This run uses the IHP SG13G2 PDK with a modified .lib file. The gates' delay, capacitance and power values were changed, so the results differ from those of the original IHP SG13G2. The other PDK files (.lef, .gds, wire RC) are unchanged.

$ cat config.mk
export PLATFORM = ihp-sg13g2
export DESIGN_NAME = fpu_operand_stage
export DESIGN_NICKNAME = d
export VERILOG_FILES = /design/src/rtl/fpu_operand_stage.sv
export SDC_FILE = /design/constraint.sdc
export NUM_CORES = 1
export LEC_CHECK = 0
export BUFFER_PORTS_ARGS = -buffer_cell sg13g2_buf_2
export CORE_ASPECT_RATIO = 1.25
export CORE_MARGIN = 20
export CORE_UTILIZATION = 25
export DETAILED_ROUTE_END_ITERATION = 12
export HOLD_SLACK_MARGIN = 0.02
export LIB_FILES = /design/modified/sg13g2_stdcell_typ_1p20V_25C.lib
export PLACE_DENSITY = 0.44
export SKIP_CTS_REPAIR_TIMING = 1
export SYNTH_ARGS = -nofsm -noshare
export SYNTH_HDL_FRONTEND = slang
export SYNTH_SLANG_ARGS = --single-unit
$ cat constraint.sdc
create_clock -name clk -period 7.4 [get_ports clk]
set_input_delay 2.22 -clock clk [delete_from_list [all_inputs] [get_ports clk]]
set_output_delay 2.22 -clock clk [all_outputs]
set_load 0.05 [all_outputs]
$ cat src/rtl/fpu_operand_stage.sv
// ---------------------------------------------------------------------------
// fpu_operand_stage
// Purpose: selects each FP source operand from the register file or from the
// youngest matching forwarding source, stalls issue while a matching producer
// is still busy, and holds the selected operand set in a one-entry output
// register with valid/ready handshakes on both sides.
//
// Ports
//   clk          clock; all state updates on the rising edge
//   rst          synchronous active-high reset
//   in_valid     an issuing FP instruction is presented
//   in_ready     stage accepts the instruction this cycle (combinational)
//   in_use       per-channel: operand is read by the instruction
//   in_rs        packed source register numbers, 5 bits per channel
//   rf_data      packed register-file read data, XLEN bits per channel
//   fwd_valid    per source: completed result available for fwd_rd[j]
//   fwd_busy     per source: will write fwd_rd[j], result not ready yet
//   fwd_rd       packed destination register numbers, 5 bits per source
//   fwd_data     packed forwarded results, XLEN bits per source
//   flush        drop the held operand set
//   out_valid    operand register holds a valid set
//   out_ready    FPU consumes the held set this cycle
//   out_ops      registered selected operands, packed like rf_data
//   out_fwd_hit  registered per-channel forwarding-taken flags
//   stall_cnt    saturating count of hazard-stall cycles
// ---------------------------------------------------------------------------
module fpu_operand_stage #(
  parameter int unsigned XLEN    = 32,
  parameter int unsigned NUM_OPS = 3,
  parameter int unsigned NUM_FWD = 2,
  parameter int unsigned CNT_W   = 16
) (
  input  logic                      clk,
  input  logic                      rst,
  input  logic                      in_valid,
  output logic                      in_ready,
  input  logic [NUM_OPS-1:0]        in_use,
  input  logic [5*NUM_OPS-1:0]      in_rs,
  input  logic [XLEN*NUM_OPS-1:0]   rf_data,
  input  logic [NUM_FWD-1:0]        fwd_valid,
  input  logic [NUM_FWD-1:0]        fwd_busy,
  input  logic [5*NUM_FWD-1:0]      fwd_rd,
  input  logic [XLEN*NUM_FWD-1:0]   fwd_data,
  input  logic                      flush,
  output logic                      out_valid,
  input  logic                      out_ready,
  output logic [XLEN*NUM_OPS-1:0]   out_ops,
  output logic [NUM_OPS-1:0]        out_fwd_hit
  ,
  output logic [CNT_W-1:0]          stall_cnt
);

  localparam int unsigned REG_W = 5;

  logic [XLEN*NUM_OPS-1:0] w_sel_ops;
  logic [NUM_OPS-1:0]      w_sel_hit;
  logic [NUM_OPS-1:0]      w_ch_hazard;
  logic [NUM_OPS-1:0]      w_matched;
  logic                    w_hazard;
  logic                    w_capture;

  logic                    r_out_valid;
  logic [XLEN*NUM_OPS-1:0] r_out_ops;
  logic [NUM_OPS-1:0]      r_out_hit;
  logic [CNT_W-1:0]        r_stall_cnt;

  // Operand selection: the first (youngest) matching source decides the
  // channel; a busy-but-not-valid winner blocks older sources and flags a hazard.
  always_comb begin
    w_sel_ops   = rf_data;
    w_sel_hit   = '0;
    w_ch_hazard = '0;
    w_matched   = '0;
    for (int unsigned k = 0; k < NUM_OPS; k++) begin
      for (int unsigned j = 0; j < NUM_FWD; j++) begin
        if (!w_matched[k] && in_use[k] && (fwd_valid[j] || fwd_busy[j]) &&
            (fwd_rd[REG_W*j +: REG_W] == in_rs[REG_W*k +: REG_W])) begin
          w_matched[k] = 1'b1;
          if (fwd_valid[j]) begin
            w_sel_ops[XLEN*k +: XLEN] = fwd_data[XLEN*j +: XLEN];
            w_sel_hit[k]              = 1'b1;
          end else begin
            w_ch_hazard[k] = 1'b1;
          end
        end
      end
    end
  end

  // Accept when hazard-free and the output slot is empty or draining now.
  assign w_hazard  = |w_ch_hazard;
  assign in_ready  = !w_hazard && (!r_out_valid || out_ready);
  assign w_capture = in_valid && in_ready;

  // Output operand register.
  always_ff @(posedge clk) begin
    if (rst) begin
      r_out_valid <= 1'b0;
      r_out_ops   <= '0;
      r_out_hit   <= '0;
    end else begin
      if (flush) begin
        r_out_valid <= 1'b0;
      end else if (w_capture) begin
        r_out_valid <= 1'b1;
      end else if (out_ready) begin
        r_out_valid <= 1'b0;
      end
      if (w_capture) begin
        r_out_ops <= w_sel_ops;
        r_out_hit <= w_sel_hit;
      end
    end
  end

  // Hazard-stall counter, saturating at all-ones.
  always_ff @(posedge clk) begin
    if (rst) begin
      r_stall_cnt <= '0;
    end else if (in_valid && w_hazard && (r_stall_cnt != {CNT_W{1'b1}})) begin
      r_stall_cnt <= r_stall_cnt + CNT_W'(1);
    end
  end

  assign out_valid   = r_out_valid;
  assign out_ops     = r_out_ops;
  assign out_fwd_hit = r_out_hit;
  assign stall_cnt   = r_stall_cnt;

endmodule

$ cat ihp-sg13g2_excerpts/config.mk
# Some lines of ihp-sg13g2/config.mk
# A value set with ?= is a default, which the design's own settings replace.
export DONT_USE_CELLS += \
sg13g2_lgcp_1 \
sg13g2_sighold \
sg13g2_slgcp_1 \
sg13g2_dfrbp_2
export IO_PLACER_V ?= Metal2
export IO_PLACER_H ?= Metal3
export MIN_ROUTING_LAYER    ?= Metal2
export MAX_ROUTING_LAYER    ?= Metal5
$ cat ihp-sg13g2_excerpts/tech.lef
# Some lines of ihp-sg13g2/lef/sg13g2_tech.lef
LAYER Metal2
  TYPE ROUTING ;
  DIRECTION VERTICAL ;
  PITCH 0.48 ;
  WIDTH 0.20 ;
END Metal2
LAYER Metal3
  TYPE ROUTING ;
  DIRECTION HORIZONTAL ;
  PITCH 0.42 ;
  WIDTH 0.20 ;
END Metal3
LAYER Metal4
  TYPE ROUTING ;
  DIRECTION VERTICAL ;
  PITCH 0.48 ;
  WIDTH 0.20 ;
END Metal4
LAYER Metal5
  TYPE ROUTING ;
  DIRECTION HORIZONTAL ;
  PITCH 0.42 ;
  WIDTH 0.20 ;
END Metal5
# Some lines of ihp-sg13g2/lef/sg13g2_stdcell.lef
SITE CoreSite
  CLASS CORE ;
  SIZE 0.48 BY 3.78 ;
END CoreSite
$ cat ihp-sg13g2_excerpts/setRC.tcl
# Some lines of ihp-sg13g2/setRC.tcl
# Resistance in kohm and capacitance in pF, per um of wire. Final timing uses extracted values instead.
set_layer_rc -layer Metal2 -resistance 2.53519E-03 -capacitance 1.69121E-04
set_layer_rc -layer Metal3 -resistance 1.54329E-03 -capacitance 1.82832E-04
set_layer_rc -layer Metal4 -resistance 6.31424E-04 -capacitance 1.66454E-04
set_layer_rc -layer Metal5 -resistance 6.84051E-04 -capacitance 8.57431E-05
set_wire_rc -signal -resistance 2.07259E-03 -capacitance 1.73072E-04
set_wire_rc -clock -resistance 2.48603E-03 -capacitance 1.44812E-04
$ cat ihp-sg13g2_excerpts/modified/cells.lib
/* modified .lib (not the original values) */
/* Excerpt of the modified library that the flow read. Cells: for some kinds of gate, the type with
   the most instances after synthesis. Some cells of the worst setup path after layout are included.
   Delay tables are given for some arcs of that path, cut to the rows and columns near its slews and
   loads. Of an arc's conditions, only those that set its delay on the path are kept. Further tables
   are examples, with their first few index points only. Everything else is left out. */
/* /design/modified/sg13g2_stdcell_typ_1p20V_25C.lib (modified) */
library (sg13g2_stdcell_typ_1p20V_25C) {
  delay_model : table_lookup;
  capacitive_load_unit (1,pf);
  leakage_power_unit : "1pW";
  time_unit : "1ns";
  voltage_unit : "1V";
  nom_voltage : 1.2;
  power_lut_template (POWER_7x7ds1) {
    variable_1 : input_transition_time;
    variable_2 : total_output_net_capacitance;
  }
  lu_table_template (TIMING_DELAY_7x7ds1) {
    variable_1 : input_net_transition;
    variable_2 : total_output_net_capacitance;
  }
  power_lut_template (passive_POWER_7x1ds1) {
    variable_1 : input_transition_time;
  }
  cell (sg13g2_a21oi_1) {
    area : 9.072;
    cell_leakage_power : 88.1473;
    pin (Y) {
      direction : "output";
      function : "!((A1*A2)+B1)";
      internal_power () {
        related_pin : "B1";
        rise_power (POWER_7x7ds1) {
          index_1 ("0.0186, 0.0966, 0.174");
          index_2 ("0.001, 0.0234");
          values ( \
            "0.00229297, 0.00275047", \
            "0.00223219, 0.00249601", \
            "0.00238965, 0.00241774" \
          );
        }
      }
    }
    pin (A1) {
      direction : "input";
      capacitance : 0.00340573;
      rise_capacitance : 0.00337409;
      fall_capacitance : 0.00343737;
    }
    pin (A2) {
      direction : "input";
      capacitance : 0.00344592;
      rise_capacitance : 0.00349828;
      fall_capacitance : 0.00339357;
    }
    pin (B1) {
      direction : "input";
      capacitance : 0.00325247;
      rise_capacitance : 0.00333214;
      fall_capacitance : 0.0031728;
    }
  }
  cell (sg13g2_a22oi_1) {
    area : 10.8486;
    pin (Y) {
      direction : "output";
      function : "!((A1*A2)+(B1*B2))";
      timing () {
        related_pin : "A2";
        timing_sense : negative_unate;
        timing_type : combinational;
        when : "(A1 * B1)";
        cell_rise (TIMING_DELAY_7x7ds1) {
          index_1 ("0.0966, 0.174");
          index_2 ("0.001, 0.0234");
          values ( \
            "0.11704, 0.289217", \
            "0.141115, 0.325514" \
          );
        }
      }
    }
    pin (A1) {
      direction : "input";
      capacitance : 0.00350708;
      rise_capacitance : 0.00348104;
      fall_capacitance : 0.00353311;
    }
    pin (A2) {
      direction : "input";
      capacitance : 0.00349813;
      rise_capacitance : 0.00355618;
      fall_capacitance : 0.00344009;
    }
    pin (B1) {
      direction : "input";
      capacitance : 0.00343279;
      rise_capacitance : 0.00358781;
      fall_capacitance : 0.00327779;
    }
    pin (B2) {
      direction : "input";
      capacitance : 0.00340739;
      rise_capacitance : 0.00347903;
      fall_capacitance : 0.00333576;
    }
  }
  cell (sg13g2_and3_1) {
    area : 12.7008;
    pin (X) {
      direction : "output";
      function : "(A*B*C)";
      timing () {
        related_pin : "B";
        timing_sense : positive_unate;
        timing_type : combinational;
        cell_rise (TIMING_DELAY_7x7ds1) {
          index_1 ("0.0186, 0.0966");
          index_2 ("0.001, 0.0234, 0.039");
          values ( \
            "0.083248, 0.14664, 0.183689", \
            "0.109016, 0.173014, 0.210093" \
          );
        }
      }
    }
    pin (A) {
      direction : "input";
      capacitance : 0.00197786;
      rise_capacitance : 0.00197231;
      fall_capacitance : 0.00198341;
    }
    pin (B) {
      direction : "input";
      capacitance : 0.00196124;
      rise_capacitance : 0.00199409;
      fall_capacitance : 0.00192839;
    }
    pin (C) {
      direction : "input";
      capacitance : 0.00196753;
      rise_capacitance : 0.00200976;
      fall_capacitance : 0.00192531;
    }
  }
  cell (sg13g2_and4_1) {
    area : 14.5152;
    cell_leakage_power : 159.504;
    pin (X) {
      direction : "output";
      function : "(A*B*C*D)";
    }
    pin (A) {
      direction : "input";
      capacitance : 0.00184842;
      rise_capacitance : 0.00183799;
      fall_capacitance : 0.00185885;
    }
    pin (B) {
      direction : "input";
      capacitance : 0.00194672;
      rise_capacitance : 0.0019736;
      fall_capacitance : 0.00191982;
    }
    pin (C) {
      direction : "input";
      capacitance : 0.00194313;
      rise_capacitance : 0.00197728;
      fall_capacitance : 0.00190898;
    }
    pin (D) {
      direction : "input";
      capacitance : 0.00194934;
      rise_capacitance : 0.00199085;
      fall_capacitance : 0.00190782;
    }
  }
  cell (sg13g2_buf_1) {
    area : 7.2576;
    cell_leakage_power : 101.492;
    pin (X) {
      direction : "output";
      function : "A";
    }
    pin (A) {
      direction : "input";
      capacitance : 0.00212759;
      rise_capacitance : 0.00215517;
      fall_capacitance : 0.00210001;
    }
  }
  cell (sg13g2_buf_2) {
    area : 9.072;
    pin (X) {
      direction : "output";
      function : "A";
      timing () {
        related_pin : "A";
        timing_sense : positive_unate;
        timing_type : combinational;
        cell_rise (TIMING_DELAY_7x7ds1) {
          index_1 ("0.0186, 0.0966");
          index_2 ("0.0468, 0.078, 0.1296");
          values ( \
            "0.129988, 0.175066, 0.249176", \
            "0.169665, 0.214693, 0.288751" \
          );
        }
        cell_fall (TIMING_DELAY_7x7ds1) {
          index_1 ("0.0186, 0.0966");
          index_2 ("0.001, 0.0468");
          values ( \
            "0.0628791, 0.126245", \
            "0.100249, 0.164953" \
          );
        }
      }
    }
    pin (A) {
      direction : "input";
      capacitance : 0.0024621;
      rise_capacitance : 0.00250322;
      fall_capacitance : 0.00242099;
    }
  }
  cell (sg13g2_dfrbpq_1) {
    area : 48.9888;
    cell_leakage_power : 311.415;
    pin (Q) {
      direction : "output";
      function : "IQ";
      timing () {
        related_pin : "CLK";
        timing_sense : non_unate;
        timing_type : rising_edge;
        cell_rise (TIMING_DELAY_7x7ds1) {
          index_1 ("0.0186, 0.0966");
          index_2 ("0.001, 0.0234, 0.039");
          values ( \
            "0.207895, 0.294669, 0.35228", \
            "0.257864, 0.345404, 0.403168" \
          );
        }
      }
    }
    pin (CLK) {
      direction : "input";
      capacitance : 0.00252041;
      rise_capacitance : 0.00270211;
      fall_capacitance : 0.00230842;
      internal_power () {
        rise_power (passive_POWER_7x1ds1) {
          index_1 ("0.0186, 0.0966, 0.174");
          values ( \
            "0.00927931, 0.00895482, 0.008977" \
          );
        }
      }
    }
    pin (D) {
      direction : "input";
      capacitance : 0.00129185;
      rise_capacitance : 0.00128267;
      fall_capacitance : 0.00130105;
    }
    pin (RESET_B) {
      direction : "input";
      capacitance : 0.00462886;
      rise_capacitance : 0.0046379;
      fall_capacitance : 0.00462133;
    }
    ff (IQ,IQN) {
      clear : "RESET_B'";
      clocked_on : "CLK";
      next_state : "D";
    }
  }
  cell (sg13g2_inv_1) {
    area : 5.4432;
    cell_leakage_power : 30.8716;
    pin (Y) {
      direction : "output";
      function : "!(A)";
      timing () {
        related_pin : "A";
        timing_sense : negative_unate;
        timing_type : combinational;
        cell_rise (TIMING_DELAY_7x7ds1) {
          index_1 ("0.0186, 0.0966");
          index_2 ("0.001, 0.0234");
          values ( \
            "0.0185082, 0.0764072", \
            "0.0358501, 0.114641" \
          );
        }
      }
    }
    pin (A) {
      direction : "input";
      capacitance : 0.0029248;
      rise_capacitance : 0.00297758;
      fall_capacitance : 0.00287202;
    }
  }
  cell (sg13g2_mux2_1) {
    area : 18.144;
    cell_leakage_power : 209.388;
    pin (X) {
      direction : "output";
      function : "(!S*A0)+(S*A1)";
      timing () {
        related_pin : "A0";
        timing_sense : positive_unate;
        timing_type : combinational;
        cell_rise (TIMING_DELAY_7x7ds1) {
          index_1 ("0.0186, 0.0966, 0.174");
          index_2 ("0.001, 0.0234, 0.039");
          values ( \
            "0.087094, 0.164946, 0.213881", \
            "0.126244, 0.204463, 0.253504", \
            "0.152886, 0.232089, 0.281288" \
          );
        }
      }
      internal_power () {
        related_pin : "S";
        rise_power (POWER_7x7ds1) {
          index_1 ("0.0186, 0.0966, 0.174");
          index_2 ("0.001, 0.0234, 0.039");
          values ( \
            "0.0117998, 0.0122946, 0.0123303", \
            "0.0116811, 0.0121507, 0.0122267", \
            "0.0116405, 0.0120181, 0.0120982" \
          );
        }
      }
    }
    pin (A0) {
      direction : "input";
      capacitance : 0.00216883;
      rise_capacitance : 0.00220195;
      fall_capacitance : 0.0021357;
    }
    pin (A1) {
      direction : "input";
      capacitance : 0.00225;
      rise_capacitance : 0.00228298;
      fall_capacitance : 0.00221701;
    }
    pin (S) {
      direction : "input";
      capacitance : 0.00393924;
      rise_capacitance : 0.00397534;
      fall_capacitance : 0.00390314;
    }
  }
  cell (sg13g2_nand3_1) {
    area : 9.072;
    cell_leakage_power : 71.4915;
    pin (Y) {
      direction : "output";
      function : "!(A*B*C)";
      timing () {
        related_pin : "A";
        timing_sense : negative_unate;
        timing_type : combinational;
        cell_fall (TIMING_DELAY_7x7ds1) {
          index_1 ("0.0966, 0.174, 0.3294, 0.6408");
          index_2 ("0.001, 0.0234, 0.039");
          values ( \
            "0.0756685, 0.236618, 0.338635", \
            "0.0933402, 0.275039, 0.379074", \
            "0.117879, 0.339216, 0.453575", \
            "0.153524, 0.437841, 0.574716" \
          );
        }
      }
    }
    pin (A) {
      direction : "input";
      capacitance : 0.00262059;
      rise_capacitance : 0.00265332;
      fall_capacitance : 0.00258786;
    }
    pin (B) {
      direction : "input";
      capacitance : 0.00273864;
      rise_capacitance : 0.00283457;
      fall_capacitance : 0.0026427;
    }
    pin (C) {
      direction : "input";
      capacitance : 0.00271104;
      rise_capacitance : 0.00282123;
      fall_capacitance : 0.00260086;
    }
  }
  cell (sg13g2_nor2_1) {
    area : 7.2576;
    cell_leakage_power : 46.4372;
    pin (Y) {
      direction : "output";
      function : "!(A+B)";
    }
    pin (A) {
      direction : "input";
      capacitance : 0.00255417;
      rise_capacitance : 0.00253023;
      fall_capacitance : 0.00257811;
    }
    pin (B) {
      direction : "input";
      capacitance : 0.00245201;
      rise_capacitance : 0.00251393;
      fall_capacitance : 0.00239009;
    }
  }
  cell (sg13g2_nor4_2) {
    area : 21.7728;
    pin (Y) {
      direction : "output";
      function : "!(A+B+C+D)";
      timing () {
        related_pin : "A";
        timing_sense : negative_unate;
        timing_type : combinational;
        cell_rise (TIMING_DELAY_7x7ds1) {
          index_1 ("0.0186, 0.0966, 0.174");
          index_2 ("0.001, 0.0468");
          values ( \
            "0.135669, 0.471059", \
            "0.166725, 0.502786", \
            "0.187043, 0.526618" \
          );
        }
      }
    }
    pin (A) {
      direction : "input";
      capacitance : 0.00483746;
      rise_capacitance : 0.00478157;
      fall_capacitance : 0.00489334;
    }
    pin (B) {
      direction : "input";
      capacitance : 0.00480241;
      rise_capacitance : 0.00478784;
      fall_capacitance : 0.00481698;
    }
    pin (C) {
      direction : "input";
      capacitance : 0.00476453;
      rise_capacitance : 0.00478813;
      fall_capacitance : 0.00474093;
    }
    pin (D) {
      direction : "input";
      capacitance : 0.00464853;
      rise_capacitance : 0.00480369;
      fall_capacitance : 0.00449338;
    }
  }
  cell (sg13g2_o21ai_1) {
    area : 9.072;
    cell_leakage_power : 82.316;
    pin (Y) {
      direction : "output";
      function : "!((A1+A2)*B1)";
      timing () {
        related_pin : "A1";
        timing_sense : negative_unate;
        timing_type : combinational;
        cell_rise (TIMING_DELAY_7x7ds1) {
          index_1 ("0.0186, 0.0966");
          index_2 ("0.001, 0.0234, 0.039");
          values ( \
            "0.0868939, 0.290715, 0.430279", \
            "0.123953, 0.332842, 0.472774" \
          );
        }
      }
    }
    pin (A1) {
      direction : "input";
      capacitance : 0.00411329;
      rise_capacitance : 0.0042263;
      fall_capacitance : 0.00400028;
    }
    pin (A2) {
      direction : "input";
      capacitance : 0.00407553;
      rise_capacitance : 0.0043036;
      fall_capacitance : 0.00384747;
    }
    pin (B1) {
      direction : "input";
      capacitance : 0.00391575;
      rise_capacitance : 0.00402554;
      fall_capacitance : 0.00380596;
    }
  }
  cell (sg13g2_or2_1) {
    area : 9.072;
    cell_leakage_power : 110.299;
    pin (X) {
      direction : "output";
      function : "(A+B)";
      timing () {
        related_pin : "A";
        timing_sense : positive_unate;
        timing_type : combinational;
        cell_rise (TIMING_DELAY_7x7ds1) {
          index_1 ("0.0186, 0.0966");
          index_2 ("0.001, 0.0234, 0.039");
          values ( \
            "0.054112, 0.117447, 0.159143", \
            "0.0897892, 0.153627, 0.195373" \
          );
        }
      }
    }
    pin (A) {
      direction : "input";
      capacitance : 0.00269094;
      rise_capacitance : 0.00268064;
      fall_capacitance : 0.00270123;
    }
    pin (B) {
      direction : "input";
      capacitance : 0.00250386;
      rise_capacitance : 0.00256037;
      fall_capacitance : 0.00244734;
    }
  }
  cell (sg13g2_tiehi) {
    area : 7.2576;
    cell_leakage_power : 34.259;
    pin (L_HI) {
      direction : "output";
      function : "1";
    }
  }
  cell (sg13g2_xor2_1) {
    area : 14.5152;
    cell_leakage_power : 120.131;
    pin (X) {
      direction : "output";
      function : "(A^B)";
      timing () {
        related_pin : "A";
        timing_sense : positive_unate;
        timing_type : combinational;
        when : "!B";
        cell_fall (TIMING_DELAY_7x7ds1) {
          index_1 ("0.0186, 0.0966");
          index_2 ("0.001, 0.0234");
          values ( \
            "0.0885335, 0.150682", \
            "0.117748, 0.18092" \
          );
        }
      }
    }
    pin (A) {
      direction : "input";
      capacitance : 0.00689432;
      rise_capacitance : 0.00697638;
      fall_capacitance : 0.00681226;
    }
    pin (B) {
      direction : "input";
      capacitance : 0.00616273;
      rise_capacitance : 0.00626012;
      fall_capacitance : 0.00606534;
    }
  }
}
Results with the modified .lib:
### The excerpt's cells in the synthesized netlist

Cells by type
* mux2_1: count 205, area 3719.5 sq um
* dfrbpq_1: count 116, area 5682.7 sq um
* a21oi_1: count 116, area 1052.4 sq um
* nand3_1: count 107, area 970.7 sq um
* o21ai_1: count 99, area 898.1 sq um
* buf_1: count 55, area 399.2 sq um
* xor2_1: count 24, area 348.4 sq um
* nor2_1: count 17, area 123.4 sq um
* buf_2: count 14, area 127.0 sq um
* inv_1: count 9, area 49.0 sq um
* and4_1: count 8, area 116.1 sq um
* nor4_2: count 4, area 87.1 sq um
* and3_1: count 4, area 50.8 sq um
* a22oi_1: count 3, area 32.5 sq um
* or2_1: count 2, area 18.1 sq um
* tiehi: count 1, area 7.3 sq um
* other types (13): count 80, area 1075.9 sq um
* all cells: count 864, area 14758.2 sq um

### Cell delays on the worst setup path of the routed design

Loads are pin plus wire capacitance. Wire resistance can move a delay away from a plain table lookup.

* path type: input -> output
* arrival at the input port: 2.2200 ns

Arc by arc
* buf_2: pins A->X, edge in and out fall->fall, input wire delay 0.0000 ns, input transition 0.0001 ns, fanout 3, output load 0.0276 pF, arc delay 0.0904 ns, arrival at the output 2.3104 ns
* xor2_1: pins A->X, edge in and out fall->fall, input wire delay 0.0005 ns, input transition 0.0553 ns, fanout 1, output load 0.0077 pF, arc delay 0.1210 ns, arrival at the output 2.4320 ns
* nor4_2: pins A->Y, edge in and out fall->rise, input wire delay 0.0001 ns, input transition 0.0680 ns, fanout 3, output load 0.0152 pF, arc delay 0.2595 ns, arrival at the output 2.6916 ns
* nand3_1: pins A->Y, edge in and out rise->fall, input wire delay 0.0002 ns, input transition 0.2234 ns, fanout 2, output load 0.0105 pF, arc delay 0.1837 ns, arrival at the output 2.8755 ns
* a22oi_1: pins A2->Y, edge in and out fall->rise, input wire delay 0.0002 ns, input transition 0.1484 ns, fanout 4, output load 0.0178 pF, arc delay 0.2685 ns, arrival at the output 3.1442 ns
* a21o_1: pins A2->X, edge in and out rise->rise, input wire delay 0.0002 ns, input transition 0.2325 ns, fanout 2, output load 0.0074 pF, arc delay 0.2261 ns, arrival at the output 3.3706 ns
* and3_1: pins B->X, edge in and out rise->rise, input wire delay 0.0001 ns, input transition 0.0600 ns, fanout 1, output load 0.0039 pF, arc delay 0.1052 ns, arrival at the output 3.4758 ns
* buf_2: pins A->X, edge in and out rise->rise, input wire delay 0.0000 ns, input transition 0.0302 ns, fanout 1, output load 0.0540 pF, arc delay 0.1456 ns, arrival at the output 3.6214 ns

* arrival: 3.6224 ns
* data required time: 5.1800 ns
* path slack: 1.5576 ns

Results with the modified .lib:
==> key figures <==
Floorplanning
  – Core Rows: 71
  – Placeable Area: 58,230 µm²
  – Chip Width: 257.3 µm
  – Die area: 80,190 µm²
  – Initial Util: 25.35%
  – Chip Height: 311.6 µm
  – Tapcell Cnt: 0
  – I/O pins: 314

Synth
  – Ys Warns: 1
  – Post-synth top flop: dfrbpq_1
  – Cell taking the most area after synthesis: dfrbpq_1
  – Seq cells post-synth: 116
  – Mean post-synth cell area: 17.08 µm²
  – Distinct cells, synth: 29
  – Register area share after synthesis: 38.51%
  – Synth area leaders: dfrbpq_1 39%, mux2_1 25%, a21oi_1 7.1%
  – Cells after synthesis: 864
  – Mapped Area: 14,760 µm²
  – Post-synth top area share: 38.51%

Placed design
  – PortBufs: 313
  – RePlAce Congestion: 0.5489
  – DPL Wire Length: 41,040 µm

Detailed routing
  – Metal2 wire length: 26,060 µm
  – Wire per inst: 35.63 µm
  – Via density: 5.865
  – Metal3 routed WL: 21,480 µm
  – Antenna Nets Post-Route: 0
  – Final WL: 48,700 µm
  – Metal4 routed WL: 1167 µm
  – DRC viols: 0
  – Vias: 8,018
  – Starting DRT DRC Count: 377
  – DRT Pass-1 Iters: 4

Critical path
  – R2R Setup Slk: 5.40 ns
  – Reg-to-Reg End: out_ops[28]
  – Required @ worst endpoint: 5.18 ns
  – CP Capture Type: primary output
  – R2R depth: 8
  – Crit-path max FO: 4
  – Startpoint Class: input port
  – Setup CP Type: input port to primary output
  – Worst R2R Start: out_valid
  – Crit path arrival time: 3.62 ns

Final layout
  – Util after Layout: 33.97%
  – Share of cells above drive strength 1: 27.65%
  – Final nets: 1,554
  – N_diodes: 0
  – Area growth, synth to finish: 34.04%

STA
  – Hold_ws: 0.4193 ns
  – RSZ-0062 raised after global routing: no
  – Final Skew: 0.003026 ns
  – Max frequency: 0.1712 GHz
  – Post-layout minimum cycle time: 5.842 ns
  – Slew headroom: 70.74%
  – Final setup fails: 0
  – Final setup TNS: 0 ns
  – Fin. max-slew vios: 0
  – Slew @ Worst Pin: 0.7338 ns
  – Final period util: 78.95%
  – Final Hold Fails: 0
  – Max-fanout violation count: 1

Global routing
  – Initial antenna violation count: 0
  – Largest net degree at the start of global routing: 17
  – GRT Residual Overflow: 0
  – All-Layer GR Usage: 7.927%
  – First-pass GRT wire length: 69,520 µm
  – Vias in the first global route: 8,692

Clocking
  – Clock buffer depth: 3
  – CTS Root Cell: buf_8
  – Clock transition at the registers of the reported paths: 0.02 ns
  – TritonCTS clock tree: done
  – H-tree depth: 5
  – Sink Count: 116
  – CTS buffer count: 49
  – Skew-Pair Late Insertion Delay: 0.37 ns

Hold path
  – Hold Crit Depth: 2
  – Hold Path End: out_ops[52]
  – Hold_sp: out_ops[52]
  – Hold WC Path Type: flip-flop to flip-flop

Power and ir drop
  – Pleak: 1.539 µW
  – Comb power frac: 14.2%
  – Pint: 1450 µW
  – Maximum vdd drop: 1.392 mV
  – Clock share of power: 45.3%
  – Sw Share: 22.76%
  – Sequential power share: 40.5%
  – Switch Pwr: 427.9 µW
  – Total power: 1880 µW
  – Power density cells: 95.01 nW/µm²

Flow run
  – Maxcap violations: 0

Status
  – Failing checks: fanout limit
  – Run status: complete, but fails checks
[cells in the final DEF (no fill, tap or decap), types with 9 or more instances in the layout]
cell type,n
buf_8,33
buf_1,107
a21oi_1,116
o21ai_1,99
tiehi,116
nor2b_1,13
xor2_1,24
buf_16,16
dfrbpq_1,116
inv_1,9
nor2_1,17
mux2_1,205
buf_2,325
nand3_1,107
[logic make-up after synthesis]
family / count (synthesis) / synth area share, %
AND/OR/NAND/NOR: 188 / 12.12
AO/OA/AOI/OAI: 222 / 13.79
multiplexers: 205 / 25.20
other: 1 / 0.04918
buffers and inverters: 102 / 7.377
XOR/XNOR: 30 / 2.951
flip-flops: 116 / 38.51
[power by group through the flow]
stage	clock network, µW	registers (µW)	logic (µW)
5_1_grt	899	765	290
3_5_place_dp	0	768	268
4_1_cts	863	763	269
3_3_place_gp	0	768	268
6_report	851	762	267
2_1_floorplan	0	818	115
[worst max path at each step]
stage / cells after the start / end / slack [ns] / from
2_1_floorplan: 9 / in_ready / 1.64 / fwd_rd[2]
3_3_place_gp: 8 / in_ready / 1.59 / fwd_rd[2]
3_5_place_dp: 8 / in_ready / 1.57 / fwd_rd[2]
4_1_cts: 8 / in_ready / 1.56 / fwd_rd[2]
5_1_grt: 8 / in_ready / 1.46 / fwd_rd[2]
6_report: 8 / in_ready / 1.56 / fwd_rd[2]
[synth_stat cells, drive strengths merged, types with 6 or more instances]
library cell	count
o21ai	99
and4	8
a21oi	116
dfrbpq	116
buf	93
nor4	7
nand4	8
mux2	205
nand3	107
nand2	8
xnor2	6
inv	9
xor2	24
nor2	17
nor2b	13
and2	6
[layout make-up]
type | count | area [µm²]
Fill cell | 3910 | 38450
Multi-Input combinational cell | 645 | 7980
Sequential cell | 116 | 5683
Timing Repair Buffer | 420 | 3616
Clock buffer | 61 | 1613
Tie cell | 116 | 841.9
Inverter | 9 | 48.99
[state kept, by name (all words and copies together) (netlist names)]
signal,flops
out_fwd_hit,3
stall_cnt,16
out_ops,96
out_valid,1
[layer usage]
metal	part of all wire (%)	vias to the layer above	global-route usage (%)
Metal4	2.4	0	0.04815
Metal1	-	4104	-
Metal2	54	3778	19.65
Metal5	0	-	0
Metal3	44	136	12.67
[per-stage QoR]
stage	setup WS [ns]	cell area [µm²]	cells
floorplan	1.642	15590	979
global placement	1.590	18170	1306
detailed placement	1.567	18170	1306
CTS	1.563	19780	1367
global route	1.463	19780	1367
finish	1.558	19780	1367
[critical path: stages]
cell	delay (ns)
buf_2	0.09
xor2_1	0.12
nor4_2	0.26
nand3_1	0.18
a22oi_1	0.27
a21o_1	0.23
and3_1	0.11
buf_2	0.15
Note: power is estimated with default switching activity, not from simulation.
